**src/rtl/pipe_pkg.sv**
```systemverilog
// Shared types and CPU control-field layout for the inter-stage pipeline registers.
package pipe_pkg;

  typedef enum logic [1:0] {
    ST_EMPTY = 2'd0,
    ST_FULL  = 2'd1,
    ST_SKID  = 2'd2
  } state_t;

  localparam int RESULTSRC_W = 2;
  localparam int ALUCTRL_W   = 4;
  localparam int FUNCT3_W    = 3;
  localparam int CTRL_W_CPU  = 15;

  // Bit positions of each control field inside the packed control word (LSB first).
  localparam int FUNCT3_LSB    = 0;
  localparam int MEMREAD_BIT   = FUNCT3_LSB + FUNCT3_W;
  localparam int ALUCTRL_LSB   = MEMREAD_BIT + 1;
  localparam int BRANCH_BIT    = ALUCTRL_LSB + ALUCTRL_W;
  localparam int JUMP_BIT      = BRANCH_BIT + 1;
  localparam int REGWRITE_BIT  = JUMP_BIT + 1;
  localparam int ALUSRC_BIT    = REGWRITE_BIT + 1;
  localparam int MEMWRITE_BIT  = ALUSRC_BIT + 1;
  localparam int RESULTSRC_LSB = MEMWRITE_BIT + 1;

  typedef struct packed {
    logic [RESULTSRC_W-1:0] result_src;
    logic                   mem_write;
    logic                   alu_src;
    logic                   reg_write;
    logic                   jump;
    logic                   branch;
    logic [ALUCTRL_W-1:0]   alu_control;
    logic                   mem_read;
    logic [FUNCT3_W-1:0]    funct3;
  } cpu_ctrl_t;

  function automatic logic [CTRL_W_CPU-1:0] pack_ctrl(input cpu_ctrl_t c);
    return c;
  endfunction

endpackage

```
**src/rtl/sat_counter.sv**
```systemverilog
// Saturating up-counter with synchronous clear; adds 0..3 per enabled cycle.
module sat_counter #(
  parameter int W = 16
) (
  input  logic         clk,
  input  logic         reset,
  input  logic         inc,
  input  logic [1:0]   amount,
  input  logic         clr,
  output logic [W-1:0] count
);

  logic [W:0] sum;

  // The carry-out bit flags that the sum passed 2^W-1.
  always_comb begin
    sum = {1'b0, count} + (W+1)'(amount);
  end

  // NOTE: sequential state is updated with <= only so every flop samples pre-edge values.
  always_ff @(posedge clk or negedge reset) begin
    if (!reset) begin
      count <= '0;
    end else if (clr) begin
      count <= '0;
    end else if (inc) begin
      count <= sum[W] ? '1 : sum[W-1:0];
    end
  end

endmodule

```
**src/rtl/pipe_stage_reg.sv**
```systemverilog
// Inter-stage pipeline register with valid/ready handshake, optional 2-entry skid,
// synchronous flush and saturating stall/squash counters.
module pipe_stage_reg
  import pipe_pkg::*;
#(
  parameter int DATA_W  = 175,
  parameter int CTRL_W  = CTRL_W_CPU,
  parameter int SKID_EN = 1,
  parameter int CNT_W   = 16
) (
  input  logic              clk,
  input  logic              reset,
  input  logic              in_valid,
  output logic              in_ready,
  input  logic [CTRL_W-1:0] in_ctrl,
  input  logic [DATA_W-1:0] in_data,
  input  logic              flush,
  output logic              out_valid,
  input  logic              out_ready,
  output logic [CTRL_W-1:0] out_ctrl,
  output logic [DATA_W-1:0] out_data,
  input  logic              cnt_clr,
  output logic [CNT_W-1:0]  stall_cnt,
  output logic [CNT_W-1:0]  squash_cnt
);

  state_t            state, next_state;
  logic [DATA_W-1:0] main_data, skid_data;
  logic [CTRL_W-1:0] main_ctrl, skid_ctrl;
  logic              in_ready_q;
  logic              accept, consume;
  logic              load_main, main_from_skid, load_skid;
  logic              clr_main_ctrl, clr_skid_ctrl;
  logic [1:0]        squash_amt;

  assign out_valid = (state != ST_EMPTY);
  assign out_data  = main_data;
  assign out_ctrl  = main_ctrl;

  // in_ready_q doubles as the "out of reset" flag for the combinational variant.
  assign in_ready = (SKID_EN != 0) ? in_ready_q
                                   : (in_ready_q & (!out_valid | out_ready));

  assign accept  = in_valid & in_ready & !flush;
  assign consume = out_valid & out_ready;

  // NOTE: every output of this block gets a default first, so no path infers a latch.
  always_comb begin
    next_state     = state;
    load_main      = 1'b0;
    main_from_skid = 1'b0;
    load_skid      = 1'b0;
    clr_main_ctrl  = 1'b0;
    clr_skid_ctrl  = 1'b0;
    squash_amt     = 2'd0;
    if (flush) begin
      next_state    = ST_EMPTY;
      clr_main_ctrl = 1'b1;
      clr_skid_ctrl = 1'b1;
      // A beat consumed on the flush cycle was delivered, not squashed.
      case (state)
        ST_FULL: squash_amt = consume ? 2'd0 : 2'd1;
        ST_SKID: squash_amt = consume ? 2'd1 : 2'd2;
        default: squash_amt = 2'd0;
      endcase
    end else begin
      case (state)
        ST_EMPTY: begin
          if (accept) begin
            next_state = ST_FULL;
            load_main  = 1'b1;
          end
        end
        ST_FULL: begin
          if (consume && accept) begin
            load_main = 1'b1;
          end else if (consume) begin
            next_state    = ST_EMPTY;
            clr_main_ctrl = 1'b1;
          end else if (accept && (SKID_EN != 0)) begin
            next_state = ST_SKID;
            load_skid  = 1'b1;
          end
        end
        ST_SKID: begin
          if (consume) begin
            next_state     = ST_FULL;
            load_main      = 1'b1;
            main_from_skid = 1'b1;
            clr_skid_ctrl  = 1'b1;
          end
        end
        default: next_state = ST_EMPTY;
      endcase
    end
  end

  // NOTE: payload registers are reset too, since out_data must read zero out of reset.
  always_ff @(posedge clk or negedge reset) begin
    if (!reset) begin
      state      <= ST_EMPTY;
      in_ready_q <= 1'b0;
      main_data  <= '0;
      main_ctrl  <= '0;
      skid_data  <= '0;
      skid_ctrl  <= '0;
    end else begin
      state      <= next_state;
      in_ready_q <= (next_state != ST_SKID);
      if (load_main) begin
        main_data <= main_from_skid ? skid_data : in_data;
        main_ctrl <= main_from_skid ? skid_ctrl : in_ctrl;
      end else if (clr_main_ctrl) begin
        main_ctrl <= '0;
      end
      if (load_skid) begin
        skid_data <= in_data;
        skid_ctrl <= in_ctrl;
      end else if (clr_skid_ctrl) begin
        skid_ctrl <= '0;
      end
    end
  end

  sat_counter #(.W(CNT_W)) u_stall_cnt (
    .clk    (clk),
    .reset  (reset),
    .inc    (out_valid & !out_ready & !flush),
    .amount (2'd1),
    .clr    (cnt_clr),
    .count  (stall_cnt)
  );

  sat_counter #(.W(CNT_W)) u_squash_cnt (
    .clk    (clk),
    .reset  (reset),
    .inc    (flush),
    .amount (squash_amt),
    .clr    (cnt_clr),
    .count  (squash_cnt)
  );

endmodule

```
**config.mk**
```make
export PLATFORM = asap7
export DESIGN_NAME = pipe_stage_reg
export DESIGN_NICKNAME = d
export VERILOG_FILES = /design/src/rtl/pipe_pkg.sv /design/src/rtl/sat_counter.sv /design/src/rtl/pipe_stage_reg.sv
export SDC_FILE = /design/constraint.sdc
export NUM_CORES = 1
export LEC_CHECK = 0
export CAP_MARGIN = 20
export CORE_MARGIN = 1.2
export CORE_UTILIZATION = 57
export CORNER = TC
export DETAILED_ROUTE_END_ITERATION = 6
export DONT_BUFFER_PORTS = 1
export GPL_TIMING_DRIVEN = 0
export PLACE_DENSITY_LB_ADDON = 0.25
export SYNTH_ARGS = -nofsm -noshare
export SYNTH_HDL_FRONTEND = slang
export SYNTH_SLANG_ARGS = --single-unit
export TNS_END_PERCENT = 100
```
**constraint.sdc**
```tcl
# times in ps, capacitances in fF
create_clock -name clk -period 390 [get_ports clk]
set_input_delay 19.5 -clock clk [delete_from_list [all_inputs] [get_ports clk]]
set_output_delay 19.5 -clock clk [all_outputs]
set_load 1 [all_outputs]
```
After elaboration in Yosys (flattened, before gate mapping)
Index checks and enable logic that the tools add are counted.
{ "totals": {"register_bits": 415, "inputBits": 196, "out_inout_bits": 224, "word_cells": 65} }
{ "classes": {"n_addsub": 2, "n_eq_ne": 3, "n_mux": 38, "bitwise_logic": 5, "n_reduce_logical": 9} }
{ "op_table": {"columns": ["operator", "n"], "rows": [
  ["$mux 175", 1],
  ["$mux 16", 6],
  ["$mux 15", 5],
  ["$add 16x1->17 const B", 1],
  ["$add 16x2->17", 1],
  ["$mux 2", 8],
  ["$mux 1", 15],
  ["$reduce_bool 2->1", 5],
  ["$pmux 2 s3", 1],
  ["$and 1x1->1", 5],
  ["$pmux 2 s2", 1],
  ["$pmux 1 s3", 1],
  ["$eq 2x1->1 const B", 1],
  ["$eq 2x2->1 const B", 1],
  ["$logic_not 1->1", 2],
  ["$logic_not 2->1", 1],
  ["$ne 2x2->1 const B", 1],
  ["$logic_and 1x1->1", 1]
]} }

Depth between registers and ports, before layout
{ "depth": {"word_depth": 9, "depth_mapped": 11, "ltp_nobuf": 9} }

Cells and area by module
From an unflattened synthesis, not the netlist that was laid out.
{ "hier_totals": {"hier_cells": 2340, "hier_area_um2": 319.914} }
{ "modules_own_cells": {"columns": ["module", "n_inst", "cells_each", "area_per_inst_um2", "seq_area_each_um2"], "rows": [
  ["pipe_stage_reg", 1, 2116, 290.638, 145.188],
  ["sat_counter", 2, 112, 14.638, 6.065]
]} }

Worst setup path before layout
OpenSTA, ideal clock, no wires.
{ "synth_timing": {"path_kind": "reg2reg", "start": "register state[0]", "end": "register u_squash_cnt.count[0]", "setup_time_ps": 28.2, "t_arrival_ps": 417.6, "required_ps": 361.8, "path_slack_ps": -55.8, "stages_incl_launch_ff": 11, "period_less_slack_ps": 445.8, "cell_sequence": "DFFASRHQNx1 > INVx1 > OR3x1 > AOI211x1 > FAx1 > OR5x1 > OR5x1 > BUFx6f > OA211x2 > OA21x2 > AOI211x1"} }
{ "synth_between": {"elab_chain_len": 9} }
{ "synth_rtl": {"columns": ["item", "line", "rtl"], "rows": [
  ["from (decl)", "pipe_stage_reg.sv:27", "state_t state, next_state;"],
  ["from (signal assigned)", "pipe_stage_reg.sv:108", "state <= next_state;"],
  ["$reduce_bool 2->1", "pipe_stage_reg.sv:36", "assign out_valid = (state != ST_EMPTY);"],
  ["$and 1x1->1", "pipe_stage_reg.sv:45", "assign consume = out_valid & out_ready;"],
  ["$mux 2 / $mux 1 (equally long branches)", "pipe_stage_reg.sv:63, pipe_stage_reg.sv:62", null],
  ["$pmux 2 s2 (*)", "pipe_stage_reg.sv:61", "case (state)"],
  ["$mux 2 (*)", "pipe_stage_reg.sv:56", "if (flush) begin"],
  ["$add 16x2->17 (*)", "sat_counter.sv:17", "sum = {1'b0, count} + (W+1)'(amount);"],
  ["$mux 16 (*)", "sat_counter.sv:27", "count <= sum[W] ? '1 : sum[W-1:0];"],
  ["$mux 16 (*)", "sat_counter.sv:26", "end else if (inc) begin"],
  ["$mux 16 (*)", "sat_counter.sv:24", "end else if (clr) begin"],
  ["to (signal assigned)", "sat_counter.sv:27", null],
  ["to (decl)", "sat_counter.sv:10", "output logic [W-1:0] count"]
]} }
Mark *: on every way between the ends. The rest lies on a longest branch, timed or not. The select of a mux whose other input is x is not followed.
A chain may end at the register's enable or synchronous reset.

Worst setup path in the final report
{ "layout_timing": {"start": "register state[0]", "end": "register u_squash_cnt.count[7]"} }
The elaborated chain is that of the path after synthesis.

==> impl_summary.txt <==
----------------------------------------------------
[STA]
  Unrepaired setup endpoints after global routing ... true
  Total negative slack ... -601 ps
  Least-Margin Pin Slew ... 337 ps
  FMAX ... 2280 MHz
  Worst slew slack as a fraction of its limit ... -0.0522
  Clock tree skew after final layout ... 10.1 ps
  Clock period minus worst slack ... 439 ps
  Final Setup Violations ... 16
  Fraction of the cycle the final worst path needs ... 1.12
  Final hold slack ... -4.24 ps
  Final number of max-transition violations ... 38
  Count of endpoints failing hold in the final timing report ... 4
  Setup WS post-layout ... -48.6 ps

[Die]
  Std-Cell Rows ... 82
  Die width ... 24.9 um
  Initial cell density of the core ... 0.580
  IO Count ... 420
  Die area ... 619 um2
  Floorplan core area ... 496 um2
  Floorplan die height ... between 20 and 25 um

[Worst setup path]
  Number of buffers and inverters on the critical path ... 2
  Series of cell instances along the critical path ... INVx2, OR3x2, AOI211x1, FAx1, OR5x1, OR5x1, BUFx6f, OA21x2, NAND2x1, OA211x2
  Peak fanout along the critical path ... 8
  Critical path required time ... 465 ps
  Kind of start point of the critical path ... register
  Endpoint kind of the worst setup timing path ... register
  Data arrival at the endpoint of the critical path ... 514 ps
  Critical-path cell with the highest stage delay ... DFFASRHQNx1
  Most common cell on crit path ... OR5x1
  Slowest cell delay on critical path ... 78 ps
  WS Path Type ... register to register
  Cell type group with the largest total delay on the critical path ... simple AND/OR/NAND/NOR gates

[Outcome]
  Outcome ... finished, violations left
  Violations in the final reports ... hold timing, slew limit, setup timing

[Pwr]
  Leak ... 0.270 uW
  Max VDD drop ... 6.09 mV
  Power per cell area ... 9320 nW/um2

[Clock tree]
  Num CTS Buffers ... 23
  Clock transition time at the flip-flop clock pins of the worst setup and hold paths ... 18 ps
  CTS sink count ... 415
  Bufs on Longest Clock Path ... 3
  Clk Latency, worst-skew pair ... 95 ps
  Number of H-tree branching levels ... 1
  Cell at the root of the clock tree ... BUFx8
  TritonCTS clock tree ... done

[Global route]
  M2 global-route usage ... 0.308
  Maximum number of pins on one net before global-route repair ... 416
  Grt ovf ... 0
  First-pass GRT wire length ... 11100 um
  Global routing M3 resource utilization ... 0.285
  Total routing usage reported by global routing ... 0.137
  GRT M4 Usage ... 0.0459
  Vias in the first global route ... around 20000
  GRT busiest layer ... M2

[Synthesis]
  Share of flip-flops with an asynchronous set or reset ... 1.00
  Top cell type's share of synthesized area ... 0.547
  Synth Area per Inst ... 0.153 um2
  Gate Count Post-Synth ... between 1500 and 2000
  Number of storage elements in the synthesis netlist ... 415
  Post-synthesis sequential area ratio ... 0.547
  Predominant post-synthesis flop cell ... DFFASRHQNx1
  Synth unique cells ... 31
  Dominant cell type by area after synthesis ... DFFASRHQNx1
  Top area cells in the synthesized netlist ... DFFASRHQNx1, AOI21x1, OA211x2
  Most frequent cell after synthesis ... DFFASRHQNx1
  Yosys warning count ... 1
  Synth Cell Area ... 288 um2
  Most instantiated cells after synthesis ... DFFASRHQNx1, INVx1, NAND2x1, NOR2x1, AO21x1

[Layout]
  Final standard cell utilization of the core ... 0.792
  Ratio of cells with drive above 1 in the final layout ... 0.417
  Design Area, Final ... 393 um2
  Area of the multi-input gates ... about 110 um2
  Register area ... 157 um2
  Number of nets in the finished design ... 3508
  Fillers ... 1783
  P&R area growth vs syn ... 36.6%
  Ant diodes ... 0

[Routing]
  DRC violation total after the first TritonRoute iteration ... 623
  Post-detailed-route DRC marker count ... 0
  Remaining antenna violation count after routing ... 0
  Vias per inst ... 7.37
  Number of iterations in the first detailed-routing pass ... 4
  Total wire length ... 8810 um
  Average wire per standard cell ... ~2.5 um
  Vias after detailed routing ... 25700

[Min path]
  Worst min-delay path category ... input pin to asynchronous set/reset pin

[Place]
  Post-DP HPWL ... 4930 um
  Post-detailed-placement cell area ... 311 um2
  Gp weighted congestion ... 0.591
  Count of port buffers added during placement ... 0
  Setup slack at placement ... -66.1 ps

[Job]
  Reported max-cap violation count ... 0

----------------------------------------------------
-- what timing repair did --
item                                   4_1_cts  5_1_grt
hold buffers                               504      474
pin swaps                                    9        9
endpoints found under the hold margin      830      503
gates resized for setup                      0        1
setup endpoints to repair                   16       16
setup buffers                                5        4
-- kinds of logic (layout without fill, tap and decap cells) --
kind of cell               count (synthesis)  after routing  synth area share
AOI/OAI and AO/OA                        620            620             0.235
DFF                                      415            415             0.547
and+or+nand+nor                          446            446             0.138
other                                      1            415          0.000152
adders and majority gates                  1              1          0.000709
xor gates and xnor gates                  10             10           0.00557
buffers and inverters                    390           1419            0.0736
-- stage by stage --
stage / instances / power [uW]
5_1_grt: 3490 / 3750
6_report: 3490 / 3670
4_1_cts: 3010 / 3390
2_1_floorplan: 2297 / 2180
3_3_place_gp: 2461 / 2250
3_5_place_dp: 2461 / 2270
-- layer usage --
metal  part of all wire  vias to the layer above  routed length [um]
M2                 0.27                    13600                2400
M5                0.050                        4                 443
M6                    0                        0                   0
M7                    0                        -                   0
M1                    -                     8632                   -
M4                 0.16                      414                1440
M3                 0.51                     3045                4520
-- layout make-up --
cell class,instances,share of cell area
clock inverters,7,0.00156
inverters,254,0.0283
tie cells,415,0.0462
plain buffers,136,0.0256
well taps,164,0.0122
multi-input cells,1077,0.278
flip-flops and latches,415,0.400
repair buffers,989,0.187
clock buffers,33,0.0214
-- worst paths after layout --
check                                              start                                end  slack, ps  cells past startpoint
worst max-delay path                  state[0]$_DFF_PN0_  u_squash_cnt.count[7]$_DFFE_PN0P_        -49                     10
worst min-delay path                               reset         skid_data[101]$_DFFE_PN0P_         -4                      5
worst max register to register        state[0]$_DFF_PN0_  u_squash_cnt.count[7]$_DFFE_PN0P_        -49                     10
worst min register to register  out_data[53]$_DFFE_PN0P_           out_data[53]$_DFFE_PN0P_         57                      1
max in group asynchronous                          reset          skid_data[27]$_DFFE_PN0P_        136                      6
min in group clk                             in_data[60]          skid_data[60]$_DFFE_PN0P_         -1                      5
-- where the power goes --
part / switching [uW] / internal (uW) / total (uW)
sequential: 218 / 1460 / 1670
combinational: 476 / 614 / 1090
clock: 445 / 456 / 902
-- cell usage in the layout, fill, tap and decap left out, types with 3 or more instances in the layout --
| cell type | n |
|---|---|
| TIEHIx1 | 415 |
| BUFx24 | 3 |
| OAI22x1 | 15 |
| INVx1 | 252 |
| AO21x1 | 184 |
| AOI21x1 | 180 |
| OR3x1 | 20 |
| AO221x1 | 5 |
| BUFx8 | 5 |
| BUFx3 | 14 |
| AOI211x1 | 5 |
| OA211x2 | 180 |
| OAI21x1 | 14 |
| OR5x1 | 5 |
| OA21x2 | 20 |
| BUFx2 | 1111 |
| OR2x2 | 6 |
| XNOR2x2 | 10 |
| BUFx16f | 20 |
| AND3x1 | 8 |
| AO22x1 | 16 |
| DFFASRHQNx1 | 415 |
| OR4x1 | 11 |
| BUFx10 | 4 |
| NOR2x1 | 188 |
| NAND2x1 | 200 |
| INVx4 | 3 |
-- worst register-to-register path: stages (launching register included) --
cell and delay, ps:
DFFASRHQNx1 78, INVx2 19, OR3x2 38, AOI211x1 28, FAx1 38, OR5x1 59, OR5x1 54, BUFx6f 24
OA21x2 34, NAND2x1 19, OA211x2 29
-- state kept, by name, indices dropped and copies added, names as in the netlist --
name,flops
in_ready,1
out_ctrl,15
out_data,175
skid_ctrl,15
skid_data,175
state,2
u_squash_cnt.count,16
u_stall_cnt.count,16
No activity file was read; power rests on OpenSTA's default activity.
